<file path="src/rtl/lfsr_gen.sv">
// Fibonacci XNOR LFSR with seed load, wrap detection, period measurement and lock-up flag.
// Optional feature macro: LFSR_LOCKUP_RECOVER_EN (an EN step out of all-ones restarts at zero).
module lfsr_gen #(
    parameter int unsigned      WIDTH = 8,
    parameter logic [WIDTH-1:0] TAPS  = 8'h88
) (
    input  logic             CLK,
    input  logic             RESET,
    input  logic             EN,
    input  logic             LOAD,
    input  logic [WIDTH-1:0] SEED,
    output logic [WIDTH-1:0] lfsr_count,
    output logic             wrap,
    output logic [WIDTH-1:0] period,
    output logic             lockup
);

    localparam logic [WIDTH-1:0] ONES = {WIDTH{1'b1}};
    localparam logic [WIDTH-1:0] ONE  = WIDTH'(1);

    logic [WIDTH-1:0] lfsr_q, lfsr_d;
    logic [WIDTH-1:0] start_q, start_d;
    logic [WIDTH-1:0] step_q, step_d;
    logic [WIDTH-1:0] period_q, period_d;
    logic             wrap_q, wrap_d;
    logic             lockup_q, lockup_d;
    logic             fb;
    logic [WIDTH-1:0] next;

    assign fb   = ~^(lfsr_q & TAPS);
    assign next = {lfsr_q[WIDTH-2:0], fb};

    always_comb begin
        lfsr_d   = lfsr_q;
        start_d  = start_q;
        step_d   = step_q;
        period_d = period_q;
        wrap_d   = 1'b0;
        lockup_d = lockup_q;
        if (LOAD) begin
            lfsr_d   = SEED;
            start_d  = SEED;
            step_d   = '0;
            period_d = '0;
            lockup_d = (SEED == ONES);
        end else if (EN) begin
`ifdef LFSR_LOCKUP_RECOVER_EN
            if (lfsr_q == ONES) begin
                lfsr_d   = '0;
                start_d  = '0;
                step_d   = '0;
                period_d = '0;
                lockup_d = 1'b0;
            end else begin
`else
            begin
`endif
                lfsr_d   = next;
                lockup_d = (next == ONES);
                // Returning to start closes a loop; step_q+1 cannot overflow WIDTH bits.
                if (next == start_q) begin
                    wrap_d   = 1'b1;
                    period_d = step_q + ONE;
                    step_d   = '0;
                end else begin
                    step_d   = step_q + ONE;
                end
            end
        end
    end

    always_ff @(posedge CLK) begin
        if (RESET) begin
            lfsr_q   <= '0;
            start_q  <= '0;
            step_q   <= '0;
            period_q <= '0;
            wrap_q   <= 1'b0;
            lockup_q <= 1'b0;
        end else begin
            lfsr_q   <= lfsr_d;
            start_q  <= start_d;
            step_q   <= step_d;
            period_q <= period_d;
            wrap_q   <= wrap_d;
            lockup_q <= lockup_d;
        end
    end

    assign lfsr_count = lfsr_q;
    assign wrap       = wrap_q;
    assign period     = period_q;
    assign lockup     = lockup_q;

endmodule

</file>
<file path="config.mk">
export PLATFORM = asap7
export DESIGN_NAME = lfsr_gen
export DESIGN_NICKNAME = d
export VERILOG_FILES = /design/src/rtl/lfsr_gen.sv
export SDC_FILE = /design/constraint.sdc
export NUM_CORES = 1
export LEC_CHECK = 0
export ABC_AREA = 1
export BUFFER_PORTS_ARGS = -buffer_cell BUFx2_ASAP7_75t_R
export CAP_MARGIN = 25
export CORE_MARGIN = 3
export CORE_UTILIZATION = 25
export CORNER = BC
export DETAILED_ROUTE_END_ITERATION = 8
export SLEW_MARGIN = 20
export SYNTH_ARGS = -nofsm -noshare
export SYNTH_HDL_FRONTEND = slang
export SYNTH_SLANG_ARGS = --single-unit
</file>
<file path="constraint.sdc">
# times in ps, capacitances in fF
create_clock -name CLK -period 250 [get_ports CLK]
set_clock_uncertainty 20 [all_clocks]
set_input_delay 50 -clock CLK [delete_from_list [all_inputs] [get_ports CLK]]
set_output_delay 50 -clock CLK [all_outputs]
set_load 5 [all_outputs]
</file>
Word level (Yosys, flattened, before mapping) --
Cells that the tools add are included.
Word-level totals: bits in registers 34, latch bits 0, memory bits (writable) 0, memory bits (read-only) 0, input bits 12, output and inout port bits 18, word-level logic and storage cells 22, memories kept 0
Cells by class: add/sub/neg operators 1, multipliers 0, divide/modulo/power cells 0, $lt $le $gt $ge 0, equal/unequal tests 3, shift operators 0, multiplexer cells 6, bitwise logic cells 1, reduce and logical (&&, ||, !) cells 5
Operators by type and width (count):
- 8-bit 2-to-1 mux | 3
- 8-bit == test, second input constant | 2
- 8-bit by 1-bit adder with 8-bit output, second input constant | 1
- 8-bit == test | 1
- 8-bit XNOR reduction | 1
- 1-bit 2-to-1 mux | 3
- 3-bit OR reduction | 1
- 2-bit AND reduction | 1
- 2-bit nonzero test | 1
- 2-bit OR reduction | 1
- 1-bit NOT | 1

Longest topological paths before layout --
Gate-level depths: netlist of run 1.
word-level depth 4, mapped depth 8, mapped depth without buffers 8

Least setup slack after synthesis of run 1 --
Ideal clock, no wire load.
kind register to register, start point register lfsr_q[3], in the netlist lfsr_count[3], end point register step_q[0], library setup time 15.2 ps, arrival 158.9 ps, data required time 214.8 ps, slack 55.9 ps, stages on the path, launching flop included 6, buffers on the path 0, period minus slack after synthesis 194.1 ps, cells stage by stage DFFHQNx1 > XOR2x1 > XOR2x2 > INVx4 > AOI21x1 > OA21x2
Between the ends: longest elaborated chain between the ends 3
RTL lines:
- start, declared | line 21 | logic [WIDTH-1:0] lfsr_q, lfsr_d;
- start signal, assigned | line 81 | lfsr_q <= lfsr_d;
- 8-bit XNOR reduction | line 30 | assign fb = ~^(lfsr_q & TAPS);
- 8-bit == test (*) | line 61 | if (next == start_q) begin
- 8-bit 2-to-1 mux (*) | line 61
- end signal, assigned | line 83 | step_q <= step_d;
- end, declared | line 23 | logic [WIDTH-1:0] step_q, step_d;
Every way passes the cells marked *; elsewhere a longest branch is shown, timed or not. A chain may end at the register's enable or synchronous reset.

Worst setup path after layout of run 1 --
start point register lfsr_q[3], in the netlist lfsr_count[3], end point output lfsr_count[3]
RTL lines:
- end, declared | line 12 | output logic [WIDTH-1:0] lfsr_count,
No word-level cell between the ends.

==> out/qor.txt, run 1 <==
status - finished clean
Pleak - 18.8 nW
largest net degree at the start of global routing - 16
Yosys reg bits - 34
routability cong. - 0.565
Final WS setup - 48.8 ps
cts repair resizes - 0
Setup Viol. Count Final - 0
HPWL Detailed - 453 um
crit path kind - flop to output pin
CTS Sinks - 34
worst skew pair latency - 38 ps
Achievable Freq - 4970 MHz
drc violations - 0
clk buf depth - 2
Syn. warnings - 1
CP arrival - 131 ps
setup TNS - 0 ps
final hold vios - 0
CP Data Required Time - 180 ps
CTS H-Tree Depth - 2
root buf cell - BUFx2
vias per cell - 5.33
post-synthesis net count - 223
buffers added on ports - 29
M3 Wirelength - 232 um
Worst-path clk slew - 25 ps
CP Max Fanout - 3
normalized max-slew margin - 0.785
Synth-to-Final Area Change - 17.7%
overall power - 455 uW
grt ovf - 0
Avg Inst Size Synth - 0.131 sq um
Synth Instances - 211
DRT M2 WL - 236 um
main area contributors after synthesis - DFFHQNx1, NAND2x1, OA21x2
top cell type's share of synthesized area - 0.360
Die Span Y - 16.5 um
Hold WS - 5.13 ps
Power Density - 14,000 nW/um^2
die area - 272 sq um
crit path time final - 201 ps
Final Cycle Share - 0.805
Max Transition Viols Final - 0
router iterations before antenna repair - 4
global-route wire length before repair - 860 um
HP Class - primary input to flop
worst-margin pin slew - 68.9 ps
ys async rst share - 0
Final nets - 257
I/O pin cnt - 30
Seq/Total Area, Yosys - 0.360
most area-hungry cell type in the Yosys netlist - DFFHQNx1
pre-CTS WS - 46.2 ps
TritonCTS buffer count - 5
peak supply drop - 0.00273 V
vias in the first global route - 1,645
routed length per instance - 1.70 um
Antenna Cells - 0
post-synth cell types - 25
fraction of layout cells with a size suffix above 1 - 0.362
DR iter-0 viols - 36
Setup crit start kind - flop
Core Box Area - 107 sq um
Post-Syn Area - 27.6 sq um
Worst Setup End Kind - output pin
max-cap viol count - 0
CTS tree - built
Starting Density - 0.257
via count - 1,715
M4 wire len - 44 um
Final ANT Viol Nets - 0
Top FF cell, synth - DFFHQNx1
cell row count - 38
RSZ-0062 raised after global routing - no
Die W - 16.5 um
wirelength, routed - 546 um
GRT Total Usage - 0.0257
## through the flow
stage	std cells	area (sq um)	util
after floorplan	211	27.6	-
after global placement	313	31.6	0.294
after detailed placement	313	31.6	0.294
after CTS	322	32.5	0.302
after global routing	322	32.5	0.302
final	322	32.5	0.302
## synthesized netlist by cell type (5+ instances only)
cell type and instances:
AND2x2 9, AOI21x1 12, INVx1 37, DFFHQNx1 34, NAND2x1 20, NOR2x1 14, OA21x2 17, XOR2x2 8
NOR2x2 6, BUFx2 5, AO22x1 7, XOR2x1 5, NAND3x1 7, OAI21x1 7, AO21x1 8
## critical path, stage by stage, from the launching register on
cell and delay, ps:
DFFHQNx1 51, INVx1 19, BUFx2 23
## path summary, 6_finish.rpt
path / from / to / slack, ps / depth (start not counted)
worst max-delay path: lfsr_count[3] / lfsr_count[3] / 49 / 2
worst min-delay path: SEED[0] / start_q[0] / 5 / 3
worst max register to register: lfsr_count[3] / step_q[4] / 49 / 6
worst min register to register: start_q[0] / start_q[0] / 18 / 1
## repair_timing
| item | CTS | global route |
|---|---|---|
| setup buffers | 0 | 0 |
| hold buffers | 1 | 0 |
| endpoints found under the hold margin | 1 | 0 |
## cells in the final DEF (no fill, tap or decap), types with 2 or more instances in the layout
cell type  synthesis  routed
NAND2x2            2       2
BUFx2              5      36
INVx1             37      37
NOR2x2             6       6
NOR2x1            14      14
AO22x1             7       7
OA21x2            17      17
XOR2x2             8       8
XNOR2x1            2       2
OAI21x1            7       7
NAND2x1           20      20
NAND3x1            7       7
AOI21x1           12      12
AO21x1             8       8
XOR2x1             5       5
DFFHQNx1          34      34
OR2x2              2       2
BUFx3              0       4
OAI22x1            2       2
AND2x2             9       9
## layout make-up
type                       count  area (sq um)
inverter                      38          1.71
fill                         515          75.0
sequential                    34          9.91
multi-input combinational    132          15.3
timing repair buffer          34          2.54
clock buffer                   8         0.787
tap                           76          2.22
## per-layer routing
layer	GRT usage	part of all wire	vias up
M1	-	-	716
M3	0.0448	0.42	81
M7	0	0	-
M2	0.0566	0.43	892
M5	0.0115	0.057	0
M4	0.0135	0.081	26
M6	0	0	0
## sequential cells by signal (all words and copies together), names as in the netlist
register    count
lfsr_count      8
period          8
start_q         8
step_q          8
lockup          1
wrap            1
## cell families (layout without fill, tap and decap cells)
family | after synthesis | after routing | synth area share
simple gates | 63 | 63 | 0.245
compound gates | 53 | 53 | 0.213
buf+inv | 45 | 80 | 0.0857
flops | 34 | 34 | 0.360
xor+xnor | 16 | 16 | 0.0968
## power by group
group | internal (mW) | switching (mW) | total (mW)
Sequential | 0.212 | 0.00704 | 0.219
Clock | 0.0685 | 0.0694 | 0.138
Combinational | 0.0402 | 0.0571 | 0.0973
Note: power is estimated with default switching activity, not from simulation.
==> inputs of run 2 (changes only) <==
clock period = 180 ps   (was 250 ps; I/O delays follow)
==> run 2 against run 1 <==
  * The flow now finishes with violations (negative setup slack)
  * Design area increased by 12%
  * Final cell count grew 9.3%
  * Die area unchanged
  * Via count grew 6.4%
==> out/qor.txt, run 2 (same netlist as run 1, synthesis figures left out) <==
status - finished with violations
violated checks - negative setup slack
Final WS setup - -13.8 ps
max-cap viol count - 0
DRT M2 WL - 218 um
worst path buffer plus inverter count - 2
CTS H-Tree Depth - 2
routability cong. - 0.528
via count - 1,824
placed insts - 330
CTS tree - built
Max Transition Viols Final - 0
non-filler instance count after layout - 352
Worst Setup End Kind - flop
Pleak - 22.8 nW
final hold vios - 0
Final nets - 287
Power Density - 21,400 nW/um^2
wirelength, routed - 561 um
Synth-to-Final Area Change - 32.2%
grt ovf - 0
DR iter-0 viols - 11
crit path time final - 194 ps
worst-margin pin slew - 40.9 ps
M3 Wirelength - 258 um
global-route wire length before repair - 921 um
Achievable Freq - 5160 MHz
CP arrival - 204 ps
clk buf depth - 2
critical path, cell by cell - XOR2x1 -> XOR2x2 -> INVx4 -> AOI21x1 -> BUFx3 -> NAND2x1 -> AOI21x1
root buf cell - BUFx2
crit path kind - flop to flop
cell row count - 38
vias in the first global route - 1,905
Antenna Cells - 0
CP Data Required Time - 191 ps
Die Span Y - 16.5 um
commonest non-fill, non-tap cell in the layout - BUFx2
peak supply drop - 0.00695 V
CP Max Fanout - 3
RSZ-0062 raised after global routing - yes
CTS Sinks - 34
Worst path max stage delay - 52 ps
Worst-path clk slew - 30 ps
TritonCTS buffer count - 5
worst skew pair latency - 41 ps
delay-heaviest family, CP - XOR/XNOR gates
commonest cells after routing, fill and taps aside - BUFx2, DFFHQNx1, INVx1
FF-to-FF setup slack - -14 ps
Die W - 16.5 um
crit-path most repeated cell - AOI21x1
drc violations - 0
GRT Total Usage - 0.0267
Final Cycle Share - 1.08
Setup Viol. Count Final - 18
pre-CTS WS - -12.6 ps
Worst path slowest cell - DFFHQNx1
Setup crit start kind - flop
vias per cell - 5.18
router iterations before antenna repair - 2
HPWL Detailed - 453 um
buffers added on ports - 29
Core Box Area - 107 sq um
I/O pin cnt - 30
normalized max-slew margin - 0.872
largest net degree at the start of global routing - 16
Starting Density - 0.257
HP Class - primary input to flop
Final ANT Viol Nets - 0
fraction of layout cells with a size suffix above 1 - 0.464
M4 wire len - 56 um
routed length per instance - 1.59 um
die area - 272 sq um
-- run 2: layout make-up --
cell class	instances	area, sq um
well taps	76	2.22
flip-flops and latches	34	9.91
clock inverters	1	0.0729
fillers	507	71.0
inverters	38	1.82
multi-input cells	132	15.5
repair buffers	64	5.70
clock buffers	7	1.24
-- run 2: timing repair --
action	4_1_cts	5_1_grt
setup buffers	2	1
endpoints found under the hold margin	9	0
pin swaps	7	3
gates resized for setup	15	12
hold buffers	11	0
endpoints found under the setup margin	24	25
-- run 2: where the power goes --
group | total [mW] | switching (mW) | internal, mW
logic | 0.172 | 0.0890 | 0.0833
registers | 0.305 | 0.0100 | 0.295
clock network | 0.303 | 0.115 | 0.188
total | 0.780 | 0.214 | 0.567
-- run 2: per-layer routing --
metal / vias up / part of all wire / track usage
M2: 980 / 0.39 / 0.0520
M6: 0 / 0 / 0
M5: 0 / 0.048 / 0.00975
M1: 776 / - / -
M3: 47 / 0.46 / 0.0512
M4: 21 / 0.10 / 0.0180
M7: - / 0 / 0
-- run 2: tightest hold or removal path: cells and delay by family --
family | cells | cell delay [ps]
buffers and inverters | 3 | 40
AO/OA/AOI/OAI | 1 | 6
-- run 2: path summary, 6_finish.rpt --
check,startpoint,endpoint,cells after the start
worst min register to register,period[7],period[7],3
worst max-delay path,lfsr_count[3],step_q[5],7
worst min-delay path,RESET,lockup,4
worst max register to register,lfsr_count[3],step_q[5],7
-- run 2: stage by stage --
step                power (mW)  instance area (sq um)  setup TNS (ps)  utilization  hold WS (ps)
floorplan                0.430                   27.6            -116            -          10.7
global placement         0.467                   33.3            -169        0.310          15.8
detailed placement       0.467                   33.3            -186        0.310          16.1
CTS                      0.782                   36.1            -209        0.336          8.00
global route             0.802                   36.5            -336        0.339          8.06
finish                   0.780                   36.5            -195        0.339          9.44
==> inputs of run 3 (changes only) <==
CORE_ASPECT_RATIO = 1.1   (was unset)
==> run 3 against run 2 <==
  * Largest power group unchanged
  * Utilization is 0.40 points lower
  * Register-to-register slack better by 2 ps
  * Final cell count is 1.4% lower
  * Sequential power hardly changed
  * The flow still finishes with violations (negative setup slack)
  * Sequential share of layout area is 1.1 points higher
  * Critical path type unchanged
  * Power is 21% lower
  * Global-route usage is 0.14 points lower
  * First-iteration DRC count grew to 4.6 times the previous value
  * Design area is 3.8% lower
==> out/qor.txt, run 3 (same netlist as run 1, synthesis figures left out) <==
status - finished with violations
violated checks - negative setup slack
Max Transition Viols Final - 0
vias per cell - 5.22
fraction of layout cells with a size suffix above 1 - 0.439
CTS H-Tree Depth - 2
global-route wire length before repair - 888 um
pre-CTS WS - -14.3 ps
GRT Total Usage - 0.0253
placed insts - 337
buffers added on ports - 29
Achievable Freq - 5230 MHz
largest net degree at the start of global routing - 16
grt ovf - 0
DR iter-0 viols - 51
Worst path max stage delay - 52 ps
clk buf depth - 2
Setup Viol. Count Final - 17
Starting Density - 0.264
M4 wire len - 84 um
I/O pin cnt - 30
DRT M2 WL - 194 um
HPWL Detailed - 455 um
worst skew pair latency - 37 ps
Worst-path clk slew - 22 ps
commonest cells after routing, fill and taps aside - INVx1, DFFHQNx1, BUFx2
Die Span Y - 17.0 um
Synth-to-Final Area Change - 27.2%
Antenna Cells - 0
Final Cycle Share - 1.06
cell row count - 39
crit path time final - 191 ps
crit-path most repeated cell - AOI21x1
routed length per instance - 1.59 um
CTS Sinks - 34
Power Density - 17,500 nW/um^2
non-filler instance count after layout - 347
Final ANT Viol Nets - 0
TritonCTS buffer count - 5
routability cong. - 0.546
normalized max-slew margin - 0.872
drc violations - 0
CP Max Fanout - 8
peak supply drop - 0.00363 V
CP Data Required Time - 187 ps
Hold WS - 3.00 ps
HP Class - primary input to flop
Worst path slowest cell - DFFHQNx2
commonest non-fill, non-tap cell in the layout - INVx1
Final WS setup - -11.3 ps
via count - 1,812
CTS tree - built
final hold vios - 0
die area - 272 sq um
root buf cell - BUFx2
Worst Setup End Kind - flop
critical path, cell by cell - XOR2x1 -> XOR2x2 -> INVx4 -> AOI21x1 -> BUFx6f -> NAND2x1 -> AOI21x1
M3 Wirelength - 256 um
Pleak - 21.5 nW
Final nets - 282
router iterations before antenna repair - 2
vias in the first global route - 1,812
max-cap viol count - 0
RSZ-0062 raised after global routing - yes
CP arrival - 198 ps
crit path kind - flop to flop
worst-margin pin slew - 40.9 ps
Core Box Area - 105 sq um
top routing layer used - M5
overall power - 613 uW
Die W - 16.0 um
wirelength, routed - 550 um
Setup crit start kind - flop
## run 3: area by class of cell
type	count	area, sq um
Multi-Input combinational cell	132	15.5
Sequential cell	34	9.93
Clock buffer	6	0.481
Fill cell	504	69.6
Tap cell	78	2.27
Timing Repair Buffer	59	5.12
Inverter	38	1.78
## run 3: final timing paths
kind | startpoint | endpoint | slack, ps | depth (start not counted)
setup / recovery | lfsr_count[3] | step_q[3] | -11 | 7
hold / removal | SEED[3] | start_q[3] | 3 | 3
setup reg to reg | lfsr_count[3] | step_q[3] | -11 | 7
hold reg to reg | start_q[0] | start_q[0] | 18 | 1
## run 3: what timing repair did
| item | in CTS | in global routing |
|---|---|---|
| gates resized for setup | 9 | 9 |
| hold endpoints to repair | 2 | 0 |
| setup buffers | 1 | 0 |
| hold buffers | 3 | 0 |
| setup endpoints to repair | 20 | 24 |
| pin swaps | 2 | 3 |
## run 3: metrics by stage
step / utilization / instance area (sq um) / setup TNS (ps)
global placement: 0.323 / 33.8 / -151
global route: 0.335 / 35.1 / -223
detailed placement: 0.323 / 33.8 / -203
floorplan: - / 27.6 / -116
finish: 0.335 / 35.1 / -146
CTS: 0.334 / 34.9 / -161
## run 3: routing by layer
metal  GRT usage  vias to the layer above
M3        0.0479                       82
M6             0                        0
M7             0                        -
M1             -                      761
M2        0.0481                      953
M4        0.0208                       16
M5       0.00735                        0
## run 3: power by group
group          total [mW]  switching [mW]  internal [mW]
Combinational       0.166          0.0879         0.0782
Sequential          0.305         0.00968          0.295
Clock               0.142          0.0906         0.0510
## run 3: worst max-delay path: cells and delay by family, from the launching register on
kind	cells	cell delay (ps)
AOI/OAI and AO/OA	2	19
xor gates and xnor gates	2	53
buffers and inverters	2	26
DFF	1	52
and+or+nand+nor	1	8
